**config.mk**
```make
export PLATFORM = asap7
export DESIGN_NAME = uart_bus_master
export DESIGN_NICKNAME = d
export VERILOG_FILES = /design/src/rtl/uart_bus_master.sv
export SDC_FILE = /design/constraint.sdc
export NUM_CORES = 1
export LEC_CHECK = 0
export ABC_AREA = 1
export BUFFER_PORTS_ARGS = -buffer_cell BUFx2_ASAP7_75t_R
export CELL_PAD_IN_SITES_DETAIL_PLACEMENT = 0
export CELL_PAD_IN_SITES_GLOBAL_PLACEMENT = 1
export CORE_UTILIZATION = 48
export CORNER = TC
export DETAILED_ROUTE_END_ITERATION = 10
export GPL_TIMING_DRIVEN = 0
export PLACE_DENSITY_LB_ADDON = 0.3
export SLEW_MARGIN = 10
export SYNTH_ARGS = -nofsm -noshare
export SYNTH_HDL_FRONTEND = slang
export SYNTH_SLANG_ARGS = --single-unit
```
**constraint.sdc**
```tcl
# times in ps, capacitances in fF
create_clock -name clk -period 330 [get_ports clk]
set_clock_uncertainty 5 [all_clocks]
set_input_delay 16.5 -clock clk [delete_from_list [all_inputs] [get_ports clk]]
set_output_delay 16.5 -clock clk [all_outputs]
set_load 10 [all_outputs]
```
**src/rtl/uart_bus_master.sv**
```systemverilog
// uart_bus_master: UART 8N1 command decoder driving a 32-bit bus; optional frame timeout via UART_BUS_MASTER_TIMEOUT_EN
module uart_bus_master #(
  parameter int BAUD_RATE   = 115200,
  parameter int CLK_VAL_MHZ = 50
) (
  input  logic        clk,
  input  logic        rst,
  input  logic        rx,
  output logic        tx,
  output logic        enable,
  output logic        r_w,
  output logic [3:0]  byte_EN,
  output logic [31:0] dataout,
  output logic [31:0] addressout,
  input  logic [31:0] datain,
  output logic        busy
);
  localparam int CPB = (CLK_VAL_MHZ * 1000000) / BAUD_RATE;
  localparam int CW = $clog2(CPB + 1);
  localparam logic [CW-1:0] CPB_M1 = CW'(CPB - 1);
  localparam logic [CW-1:0] HALF_M1 = CW'(CPB / 2 - 1);
  typedef enum logic [1:0] {R_IDLE, R_START, R_DATA, R_STOP} rx_state_t;
  typedef enum logic [2:0] {IDLE, GET_ADDR, GET_DATA, BUS_WR, BUS_RD, RD_CAP, SEND} state_t;
  rx_state_t r_state;
  state_t state;
  logic rx_s1, rx_s2, rx_prev, rx_valid;
  logic [CW-1:0] r_cnt, t_cnt;
  logic [2:0] r_bit;
  logic [7:0] rx_sr, tx_byte;
  logic [9:0] tx_sr;
  logic [3:0] t_bit;
  logic t_busy, tx_done, tx_go, cmd_rd;
  logic [1:0] b_cnt, s_last;
  logic [31:0] resp;
`ifdef UART_BUS_MASTER_TIMEOUT_EN
  localparam logic [31:0] TO_M1 = 32'(16 * CPB - 1);
  logic [31:0] to_cnt;
`endif
  assign busy = state != IDLE;
  // RX: synchronise, find start edge, confirm at half bit, sample bit centres, validate stop
  always_ff @(posedge clk or negedge rst)
    if (!rst) begin
      rx_s1 <= 1'b1;
      rx_s2 <= 1'b1;
      rx_prev <= 1'b1;
      r_state <= R_IDLE;
      r_cnt <= '0;
      r_bit <= '0;
      rx_sr <= '0;
      rx_valid <= 1'b0;
    end else begin
      rx_s1 <= rx;
      rx_s2 <= rx_s1;
      rx_prev <= rx_s2;
      rx_valid <= 1'b0;
      case (r_state)
        R_IDLE: if (rx_prev && !rx_s2) begin
          r_state <= R_START;
          r_cnt <= '0;
        end
        R_START: if (r_cnt != HALF_M1) r_cnt <= r_cnt + 1'b1;
        else begin
          r_cnt <= '0;
          r_bit <= '0;
          r_state <= rx_s2 ? R_IDLE : R_DATA;
        end
        R_DATA: if (r_cnt != CPB_M1) r_cnt <= r_cnt + 1'b1;
        else begin
          r_cnt <= '0;
          rx_sr <= {rx_s2, rx_sr[7:1]};
          r_bit <= r_bit + 1'b1;
          if (r_bit == 3'd7) r_state <= R_STOP;
        end
        default: if (r_cnt != CPB_M1) r_cnt <= r_cnt + 1'b1;
        else begin
          r_cnt <= '0;
          r_state <= R_IDLE;
          rx_valid <= rx_s2;
        end
      endcase
    end
  // TX: shift out start, 8 data bits LSB first and stop, pulse tx_done at end of stop bit
  always_ff @(posedge clk or negedge rst)
    if (!rst) begin
      tx <= 1'b1;
      t_busy <= 1'b0;
      tx_done <= 1'b0;
      tx_sr <= '0;
      t_cnt <= '0;
      t_bit <= '0;
    end else begin
      tx_done <= 1'b0;
      if (!t_busy) begin
        if (tx_go) begin
          tx_sr <= {1'b1, tx_byte, 1'b0};
          t_busy <= 1'b1;
          t_cnt <= '0;
          t_bit <= '0;
          tx <= 1'b0;
        end
      end else if (t_cnt != CPB_M1) t_cnt <= t_cnt + 1'b1;
      else begin
        t_cnt <= '0;
        tx_sr <= {1'b1, tx_sr[9:1]};
        tx <= tx_sr[1];
        t_bit <= t_bit + 1'b1;
        if (t_bit == 4'd9) begin
          t_busy <= 1'b0;
          tx_done <= 1'b1;
          tx <= 1'b1;
        end
      end
    end
  // Command FSM: collect frame bytes, issue one-cycle bus strobe, queue the response bytes
  always_ff @(posedge clk or negedge rst)
    if (!rst) begin
      state <= IDLE;
      cmd_rd <= 1'b0;
      b_cnt <= '0;
      s_last <= '0;
      enable <= 1'b0;
      r_w <= 1'b0;
      byte_EN <= '0;
      dataout <= '0;
      addressout <= '0;
      resp <= '0;
      tx_go <= 1'b0;
      tx_byte <= '0;
`ifdef UART_BUS_MASTER_TIMEOUT_EN
      to_cnt <= '0;
`endif
    end else begin
      tx_go <= 1'b0;
      case (state)
        IDLE: if (rx_valid) begin
          b_cnt <= '0;
          if (rx_sr == 8'h57 || rx_sr == 8'h52) begin
            cmd_rd <= rx_sr == 8'h52;
            state <= GET_ADDR;
          end else begin
            tx_byte <= 8'h15;
            tx_go <= 1'b1;
            s_last <= '0;
            state <= SEND;
          end
        end
        GET_ADDR: if (rx_valid) begin
          addressout <= {addressout[23:0], rx_sr};
          b_cnt <= b_cnt + 2'd1;
          if (b_cnt == 2'd3) begin
            state <= cmd_rd ? BUS_RD : GET_DATA;
            enable <= cmd_rd;
            r_w <= cmd_rd;
            byte_EN <= cmd_rd ? 4'hF : 4'h0;
          end
        end
        GET_DATA: if (rx_valid) begin
          dataout <= {dataout[23:0], rx_sr};
          b_cnt <= b_cnt + 2'd1;
          if (b_cnt == 2'd3) begin
            state <= BUS_WR;
            enable <= 1'b1;
            r_w <= 1'b0;
            byte_EN <= 4'hF;
          end
        end
        BUS_WR: begin
          enable <= 1'b0;
          byte_EN <= '0;
          tx_byte <= 8'h06;
          tx_go <= 1'b1;
          s_last <= '0;
          b_cnt <= '0;
          state <= SEND;
        end
        BUS_RD: begin
          enable <= 1'b0;
          byte_EN <= '0;
          r_w <= 1'b0;
          state <= RD_CAP;
        end
        RD_CAP: begin
          tx_byte <= datain[31:24];
          resp <= {datain[23:0], 8'h00};
          tx_go <= 1'b1;
          s_last <= 2'd3;
          b_cnt <= '0;
          state <= SEND;
        end
        default: if (tx_done) begin
          if (b_cnt == s_last) state <= IDLE;
          else begin
            b_cnt <= b_cnt + 2'd1;
            tx_byte <= resp[31:24];
            resp <= {resp[23:0], 8'h00};
            tx_go <= 1'b1;
          end
        end
      endcase
`ifdef UART_BUS_MASTER_TIMEOUT_EN
      to_cnt <= (rx_valid || !(state == GET_ADDR || state == GET_DATA)) ? '0 : to_cnt + 32'd1;
      if ((state == GET_ADDR || state == GET_DATA) && !rx_valid && to_cnt == TO_M1) state <= IDLE;
`endif
    end
endmodule
```
==> results of run 1 <==
==> area by class of cell <==
cell class,instances,area share (%)
inverter,146,4.16
sequential,157,38.4
tie,157,4.43
clock buffer,19,2.42
tap,116,2.18
buffer,41,2.16
clock inverter,13,1.49
timing repair buffer,214,10.6
multi-input combinational,534,34.2
==> per-layer routing <==
layer / vias up / wire length [um]
M2: 4599 / 912
M5: 0 / 60
M6: 0 / 0
M1: 3383 / -
M3: 362 / 1120
M4: 85 / 153
M7: - / 0
==> tightest hold or removal path, delay by kind of cell <==
family,cells,cell delay (ps)
buffers and inverters,5,72
AO/OA/AOI/OAI,2,16
AND/OR/NAND/NOR,1,7
==> what timing repair did <==
action                     4_1_cts  5_1_grt
hold buffers                   103        3
setup endpoints to repair        0        1
hold endpoints to repair       189        3
gates resized for setup          0        1
==> synth_stat cells, drive strengths merged <==
cell type	n
AND2	22
AND3	21
AND4	6
AO21	114
AO22	10
AO31	1
AOI21	24
AOI211	1
AOI22	1
BUF	41
DFFASRHQN	157
INV	146
MAJ	1
NAND2	90
NAND3	19
NOR2	136
NOR3	4
OA21	26
OAI21	34
OAI22	6
OR2	2
OR3	6
OR4	1
TIEHI	1
XNOR2	3
XOR2	6
==> logic make-up (layout without fill, tap and decap cells) <==
| logic type | after synthesis | after routing | share of synthesized area [%] |
|---|---|---|---|
| AOI/OAI and AO/OA | 217 | 217 | 18.1 |
| xor gates and xnor gates | 9 | 9 | 1.18 |
| adders and majority gates | 1 | 1 | 0.107 |
| buffers and inverters | 187 | 433 | 8.00 |
| DFF | 157 | 157 | 48.7 |
| other | 1 | 157 | 0.0358 |
| and+or+nand+nor | 307 | 307 | 23.9 |
==> flip-flops by register name, indices dropped and copies added (netlist names), 2 cells and up <==
name / cells
addressout: 32
dataout: 32
resp: 24
r_cnt: 9
t_cnt: 9
tx_sr: 9
rx_sr: 8
tx_byte: 8
t_bit: 4
r_bit: 3
state: 3
b_cnt: 2
r_state: 2
==> cells in the final DEF, fill, tap and decap left out, types with 10 or more instances in the layout <==
cell type and n:
BUFx2 239, AND3x1 21, NAND3x1 19, NAND2x1 85, BUFx3 10, AOI21x1 24, OAI21x1 34, AO21x1 114
TIEHIx1 157, AND2x2 22, INVx1 143, OA21x2 26, BUFx10 17, NOR2x1 131, AO22x1 10, DFFASRHQNx1 157
==> path summary, 6_finish.rpt <==
path | from | endpoint | slack [ps] | cells after the start
max | b_cnt[0]$_DFFE_PN0P_ | tx_byte[5]$_DFFE_PN0P_ | 18 | 7
min | datain[30] | tx_byte[6]$_DFFE_PN0P_ | 7 | 8
max reg2reg | b_cnt[0]$_DFFE_PN0P_ | tx_byte[5]$_DFFE_PN0P_ | 18 | 7
min reg2reg | rx_s1$_DFF_PN1_ | rx_s2$_DFF_PN1_ | 41 | 1
max in group asynchronous | rst | rx_s1$_DFF_PN1_ | 206 | 5
min in group asynchronous | rst | resp[13]$_DFFE_PN0P_ | 15 | 5
==> power groups by stage <==
stage	logic (uW)	registers, uW	clock network (uW)
global route	156	367	536
global placement	124	375	0
finish	146	366	513
floorplan	100	373	0
CTS	145	367	520
detailed placement	128	375	0
==> stage by stage <==
| step | cells | area, um^2 | power [uW] | hold WS (ps) | worst slack (ps) |
|---|---|---|---|---|---|
| after floorplan | 1035 | 129 | 473 | -15.2 | 42.4 |
| after global placement | 1257 | 140 | 499 | 16.9 | -99.4 |
| after detailed placement | 1259 | 141 | 504 | 17.0 | 17.7 |
| after CTS | 1394 | 155 | 1030 | 0.130 | 11.1 |
| after global routing | 1397 | 155 | 1060 | 4.19 | 3.91 |
| final | 1397 | 155 | 1020 | 6.63 | 17.7 |
==> flow_metrics.env, run 1 <==
export IMPL_outcome="complete, no violations"
export IMPL_clock_sinks=157
export IMPL_hold_path_class="input port to flop"
export IMPL_slew_headroom_pct=42.8
export IMPL_leakage_uw=0.124
export IMPL_busiest_layer="M2"
export IMPL_synthCells=879
export IMPL_cts_tree="built"
export IMPL_grt_use_m2_pct=20.8
export IMPL_globalRoutem3Util_pct=17.8
export IMPL_portBuffers=106
export IMPL_fillers=1351
export IMPL_yosysUniqueCellTypes=32
export IMPL_synth_top_area_share_pct=48.7
export IMPL_endpoint_kind="flop"
export IMPL_vias=8429
export IMPL_dr_pass1_iters=3
export IMPL_crit_path_start_kind="flop"
export IMPL_grt_max_degree=64
export IMPL_synth_top_area_cell="DFFASRHQNx1"
export IMPL_n_antenna_cell=0
export IMPL_insertion_delay_ps=86
export IMPL_cts_setup_buffers=0
export IMPL_crit_path_frequent_cell="NOR2x2"
export IMPL_std_cell_rows=58
export IMPL_clockBufferDepth=2
export IMPL_critPathSlowestCell="DFFASRHQNx1"
export IMPL_fmax_mhz=3200
export IMPL_syn_area_per_cell_um2=0.139
export IMPL_die_area_um2=323
export IMPL_seqPwrFrac_pct=35.7
export IMPL_arrival_ps=372
export IMPL_area_delta_synth_final_pct=26.7
export IMPL_postRouteAntennaNets=0
export IMPL_p_int_uw=670
export IMPL_yosysWarnings=1
export IMPL_drt_iter0_markers=147
export IMPL_synthesis_area_um2=122
export IMPL_pwr_share_comb_pct=14.3
export IMPL_max_stage_delay_ps=79
export IMPL_hold_violations=0
export IMPL_m4_usage_pct=2.23
export IMPL_path_cells="NOR2x2 > NOR2x2 > OAI21x1 > NOR2x2 > AOI21x1 > NAND2x1 > NAND2x1"
export IMPL_die_width_um=18.0
export IMPL_grt_pass1_vias=7975
export IMPL_finalCriticalPeriod_ps=312
export IMPL_max_cap_violations=0
export IMPL_worstSetupPathType="flop to flop"
export IMPL_grt_pass1_wl_um=3730
export IMPL_fp_coreArea_um2=249
export IMPL_grt_use_total_pct=8.75
export IMPL_cts_reportedPaths_clkPinSlew_ps=17
export IMPL_synth_area_leaders="DFFASRHQNx1 49%, NOR2x1 9.4%, AO21x1 8.2%, NAND2x1 6.1%, INVx1 5.2%"
export IMPL_grt_overflow_total=0
export IMPL_ios=107
export IMPL_root_buffer="BUFx4"
export IMPL_routed_wl_um=2240
export IMPL_layout_drive_gt1_share_pct=28.2
export IMPL_nets=1303
export IMPL_switching_power_uw=354
export IMPL_ys_seq_area_share_pct=48.7
export IMPL_setup_viol=0
export IMPL_worstMarginPinSlew_ps=183
export IMPL_gp_congestion=0.545
export IMPL_initial_core_util_pct=49.0
export IMPL_utilization_pct=62.1
export IMPL_cts_made_buffers=17
export IMPL_die_h_um=18.0
export IMPL_hpwl_um=1600
export IMPL_register_area_um2=59.5
export IMPL_critical_path_max_fanout=9
export IMPL_clockPowerShare_pct=50.0
export IMPL_peakVddDrop_v=0.00324
export IMPL_power_density_nw_per_um2=6620
export IMPL_cts_htree_levels=4
export IMPL_setup_tns_final_ps=0
export IMPL_routed_via_density=6.03
export IMPL_slew_viol_final=0
export IMPL_worstPathRequired_ps=390
export IMPL_multi_input_area_um2=52.9
export IMPL_cp_top_family="simple AND/OR/NAND/NOR gates"
export IMPL_rsz0062_at_grt="false"
export IMPL_swShare_pct=34.6
export IMPL_ys_ff_latch=157
export IMPL_wire_per_inst_um=1.60
export IMPL_drc=0
export IMPL_fin_crit_sh_pct=94.6
export IMPL_path_buf_inv=0
Note: power is estimated with default switching activity, not from simulation.
==> run 2: changes to the inputs <==
- CELL_PAD_IN_SITES_DETAIL_PLACEMENT: 0 -> unset
- CELL_PAD_IN_SITES_GLOBAL_PLACEMENT: 1 -> unset
- CORE_UTILIZATION: 48 -> 50
- PLACE_DENSITY: unset -> 0.72
- PLACE_DENSITY_LB_ADDON: 0.3 -> unset
- TNS_END_PERCENT: unset -> 10
==> flow_metrics.env, run 2 (synthesized netlist as in run 1, its figures left out) <==
export IMPL_outcome="complete, no violations"
export IMPL_crit_path_frequent_cell="NOR2x2"
export IMPL_layout_drive_gt1_share_pct=28.1
export IMPL_cts_htree_levels=4
export IMPL_seqPwrFrac_pct=35.6
export IMPL_final_cell_mix="238 x BUFx2, 157 x DFFASRHQNx1, 157 x TIEHIx1"
export IMPL_rsz0062_at_grt="true"
export IMPL_clock_sinks=157
export IMPL_cts_reportedPaths_clkPinSlew_ps=18
export IMPL_max_stage_delay_ps=81
export IMPL_hold_path_class="input port to flop"
export IMPL_setup_viol=0
export IMPL_grt_overflow_total=0
export IMPL_routed_via_density=6.13
export IMPL_fmax_mhz=3100
export IMPL_dp_slack_ps=15.3
export IMPL_p_int_uw=671
export IMPL_m4WireLength_um=175
export IMPL_gp_congestion=0.561
export IMPL_crit_path_start_kind="flop"
export IMPL_std_cell_rows=57
export IMPL_worstSetupPathType="flop to flop"
export IMPL_reg_top3="addressout (32), dataout (32), resp (24)"
export IMPL_routed_wl_um=2280
export IMPL_grt_use_total_pct=9.27
export IMPL_hold_violations=0
export IMPL_endpoint_kind="flop"
export IMPL_cts_made_buffers=17
export IMPL_vias=8547
export IMPL_slew_viol_final=0
export IMPL_setup_tns_final_ps=0
export IMPL_cts_tree="built"
export IMPL_fp_coreArea_um2=240
export IMPL_peakVddDrop_v=0.00302
export IMPL_area_delta_synth_final_pct=26.3
export IMPL_worstPathRequired_ps=389
export IMPL_initial_core_util_pct=50.9
export IMPL_fin_crit_sh_pct=97.6
export IMPL_die_width_um=17.6
export IMPL_swShare_pct=34.7
export IMPL_final_common_cell="BUFx2"
export IMPL_arrival_ps=381
export IMPL_drc=0
export IMPL_dr_wl_m3_um=1130
export IMPL_hpwl_um=1610
export IMPL_insertion_delay_ps=86
export IMPL_setup_ws_ps=7.90
export IMPL_path_cells="NOR2x2 > NOR2x2 > OAI21x1 > NOR2x2 > AOI21x1 > NAND2x1 > NAND2x1"
export IMPL_wl_m2_um=889
export IMPL_postRouteAntennaNets=0
export IMPL_worstMarginPinSlew_ps=206
export IMPL_portBuffers=106
export IMPL_slew_headroom_pct=35.8
export IMPL_max_cap_violations=0
export IMPL_grt_pass1_wl_um=3770
export IMPL_switching_power_uw=357
export IMPL_n_antenna_cell=0
export IMPL_cts_setup_buffers=0
export IMPL_whs_ps=4.20
export IMPL_nets=1302
export IMPL_die_h_um=17.6
export IMPL_clockPowerShare_pct=50.2
export IMPL_dr_pass1_iters=4
export IMPL_critical_path_max_fanout=9
export IMPL_placed_cell_area_um2=141
export IMPL_leakage_uw=0.124
export IMPL_wire_per_inst_um=1.64
export IMPL_die_area_um2=311
export IMPL_clockBufferDepth=2
export IMPL_ios=107
export IMPL_pwr_share_comb_pct=14.2
export IMPL_root_buffer="BUFx4"
export IMPL_utilization_pct=64.3
export IMPL_grt_max_degree=59
export IMPL_drt_iter0_markers=214
export IMPL_stdcell_area_um2=154
export IMPL_critPathSlowestCell="DFFASRHQNx1"
export IMPL_grt_pass1_vias=8014
export IMPL_finalCriticalPeriod_ps=322
export IMPL_power_density_nw_per_um2=6660
## run 2: cell count changes in the layout (fill, tap and decap cells not counted)
cell          previous run  this run
CKINVDCx5p33             3         0
CKINVDCx6p67             1         2
INVx6                    3         6
INVx5                    2         1
BUFx2                  239       238
## run 2: worst max-delay path, delay by kind of cell (launching register included)
kind / cells / cell delay (ps)
AND/OR/NAND/NOR: 5 / 121
flip-flops: 1 / 81
AO/OA/AOI/OAI: 2 / 89
## run 2: power groups by stage
stage	Combinational [uW]	Clock, uW	Sequential, uW
5_1_grt	156	538	367
3_3_place_gp	124	0	375
6_report	146	516	366
2_1_floorplan	100	0	373
3_5_place_dp	128	0	375
4_1_cts	146	521	366
## run 2: path summary, 6_finish.rpt
path / start / endpoint / slack (ps) / cells past startpoint
min reg2reg: rx_s1$_DFF_PN1_ / rx_s2$_DFF_PN1_ / 37 / 1
min in group asynchronous: rst / resp[13]$_DFFE_PN0P_ / 14 / 6
max in group asynchronous: rst / rx_s2$_DFF_PN1_ / 195 / 5
min: datain[16] / resp[24]$_DFFE_PN0P_ / 4 / 5
max reg2reg: b_cnt[0]$_DFFE_PN0P_ / tx_byte[0]$_DFFE_PN0P_ / 8 / 7
max: b_cnt[0]$_DFFE_PN0P_ / tx_byte[0]$_DFFE_PN0P_ / 8 / 7
## run 2: metrics by stage
stage               instances  power [uW]
detailed placement       1257         504
global placement         1255         499
CTS                      1393        1030
finish                   1394        1030
floorplan                1035         473
global route             1394        1060
## run 2: area by class of cell
class                           count  area [um^2]
Fill cell                        1316         85.8
Timing Repair Buffer              213         16.3
Inverter                          146         6.44
Tap cell                          114         3.32
Clock inverter                     13         1.94
Tie cell                          157         6.87
Sequential cell                   157         59.5
Multi-Input combinational cell    534         52.9
Clock buffer                       19         3.75
Buffer                             41         3.35
## run 2: metal layers
layer  vias up  part of all wire [%]  track usage [%]
M3         410                    50             18.9
M1        3380                     -                -
M5           0                   3.7             2.31
M7           -                     0                0
M6           0                     0                0
M2        4672                    39             22.2
M4          85                   7.7             2.10
## run 2: timing repair
item / CTS / global route
setup endpoints to repair: 0 / 4
resized for setup: 0 / 1
endpoints found under the hold margin: 102 / 1
hold buffers: 104 / 1
==> run 3: changes to the inputs <==
- PLACE_DENSITY: 0.72 -> 0.82
- clock period: 330 -> 322 ps (I/O delays scaled with it)
==> flow_metrics.env, run 3 (synthesized netlist as in run 1, its figures left out) <==
export IMPL_routed_via_density=6.16
export IMPL_arrival_ps=283
export IMPL_die_h_um=17.6
export IMPL_seqPwrFrac_pct=35.4
export IMPL_cts_reportedPaths_clkPinSlew_ps=18
export IMPL_endpoint_kind="primary output"
export IMPL_cts_made_buffers=17
export IMPL_cts_htree_levels=4
export IMPL_worstPathRequired_ps=301
export IMPL_wire_per_inst_um=1.60
export IMPL_final_cell_mix="237 x BUFx2, 157 x DFFASRHQNx1, 157 x TIEHIx1"
export IMPL_postRouteAntennaNets=0
export IMPL_r2r_end="tx_byte[4]$_DFFE_PN0P_"
export IMPL_initial_core_util_pct=50.9
export IMPL_fin_cells=1395
export IMPL_swShare_pct=36.2
export IMPL_grt_max_degree=67
export IMPL_switching_power_uw=383
export IMPL_clock_sinks=157
export IMPL_portBuffers=106
export IMPL_timing_rr_start="state[0]$_DFFE_PN0P_"
export IMPL_critical_path_max_fanout=7
export IMPL_reg_top3="addressout (32), dataout (32), resp (24)"
export IMPL_fp_coreArea_um2=240
export IMPL_worstSetupPathType="flop to primary output"
export IMPL_hold_violations=0
export IMPL_grt_overflow_total=0
export IMPL_outcome="complete, no violations"
export IMPL_ios=107
export IMPL_total_power_uw=1060
export IMPL_peakVddDrop_v=0.00364
export IMPL_die_area_um2=311
export IMPL_finalCriticalPeriod_ps=305
export IMPL_grt_use_total_pct=9.10
export IMPL_grt_pass1_wl_um=3720
export IMPL_std_cell_rows=57
export IMPL_holdPathEnd="resp[24]$_DFFE_PN0P_"
export IMPL_power_density_nw_per_um2=6810
export IMPL_min_path_cells=5
export IMPL_slew_headroom_pct=45.4
export IMPL_p_int_uw=674
export IMPL_root_buffer="BUFx4"
export IMPL_hpwl_um=1610
export IMPL_fmax_mhz=3280
export IMPL_setup_viol=0
export IMPL_dp_cells=1257
export IMPL_min_from="datain[16]"
export IMPL_worstMarginPinSlew_ps=175
export IMPL_clockPowerShare_pct=50.4
export IMPL_gp_congestion=0.559
export IMPL_max_cap_violations=0
export IMPL_area_delta_synth_final_pct=27.1
export IMPL_r2r_slack_ps=19
export IMPL_drc=0
export IMPL_crit_path_start_kind="flop"
export IMPL_vias=8598
export IMPL_grt_pass1_vias=8059
export IMPL_reg2regPathDepth=9
export IMPL_rsz0062_at_grt="false"
export IMPL_fin_crit_sh_pct=94.6
export IMPL_nets=1303
export IMPL_cts_tree="built"
export IMPL_hold_path_class="input port to flop"
export IMPL_leakage_uw=0.124
export IMPL_multi_input_area_um2=52.9
export IMPL_pwr_share_comb_pct=14.2
export IMPL_die_width_um=17.6
export IMPL_layout_drive_gt1_share_pct=28.2
export IMPL_clockBufferDepth=2
export IMPL_register_area_um2=59.5
export IMPL_n_antenna_cell=0
export IMPL_fillers=1214
export IMPL_routed_wl_um=2230
export IMPL_slew_viol_final=0
export IMPL_dr_pass1_iters=3
export IMPL_drt_iter0_markers=118
export IMPL_final_common_cell="BUFx2"
export IMPL_insertion_delay_ps=87
run 3: what timing repair did:
item | 4_1_cts | 5_1_grt
setup buffers | 0 | 1
setup endpoints to repair | 0 | 9
resized for setup | 0 | 2
endpoints found under the hold margin | 188 | 3
hold buffers | 102 | 3
run 3: through the flow:
stage	instance area, um^2	hold slack, ps	utilization, %	TNS, ps	setup slack (ps)
after floorplan	129	-15.6	-	0	34.4
after global placement	140	16.7	58.4	-363	-94.1
after detailed placement	141	16.6	58.7	0	9.98
after CTS	155	0.652	64.5	0	3.94
after global routing	155	0.627	64.7	0	2.44
final	155	4.53	64.7	0	17.5
run 3: worst max-delay path by stage:
stage | slack (ps) | startpoint | endpoint
2_1_floorplan | 34 | b_cnt[0]$_DFFE_PN0P_ | tx_byte[0]$_DFFE_PN0P_
3_3_place_gp | -94 | rst | tx$_DFFE_PN1P_
3_5_place_dp | 10 | b_cnt[0]$_DFFE_PN0P_ | tx_byte[2]$_DFFE_PN0P_
4_1_cts | 4 | state[2]$_DFFE_PN0P_ | busy
5_1_grt | 2 | state[0]$_DFFE_PN0P_ | busy
6_report | 17 | state[0]$_DFFE_PN0P_ | busy
run 3: routing by layer:
layer / part of all wire (%) / track usage, % / wire length [um]
M7: 0 / 0 / 0
M6: 0 / 0 / 0
M5: 3.4 / 2.34 / 76
M4: 8.2 / 2.34 / 184
M3: 52 / 19.2 / 1170
M2: 36 / 20.6 / 807
run 3: layout make-up:
type,instances,area share [%]
buffer,41,2.16
tap,114,2.14
clock inverter,15,1.99
multi-input combinational,534,34.1
inverter,146,4.15
sequential,157,38.3
tie,157,4.42
timing repair buffer,214,10.6
clock buffer,17,2.17
run 3: power by group through the flow:
stage,Sequential (uW),Clock (uW),Combinational (uW)
after floorplan,382,0,103
after global placement,385,0,126
after detailed placement,384,0,132
after CTS,375,537,150
after global routing,376,556,161
final,375,533,150
run 3: critical path: stages (launching register included):
cell	delay, ps
DFFASRHQNx1	61
BUFx6f	26
NAND2x2	22
NOR2x2	30
INVx1	22
BUFx3	34
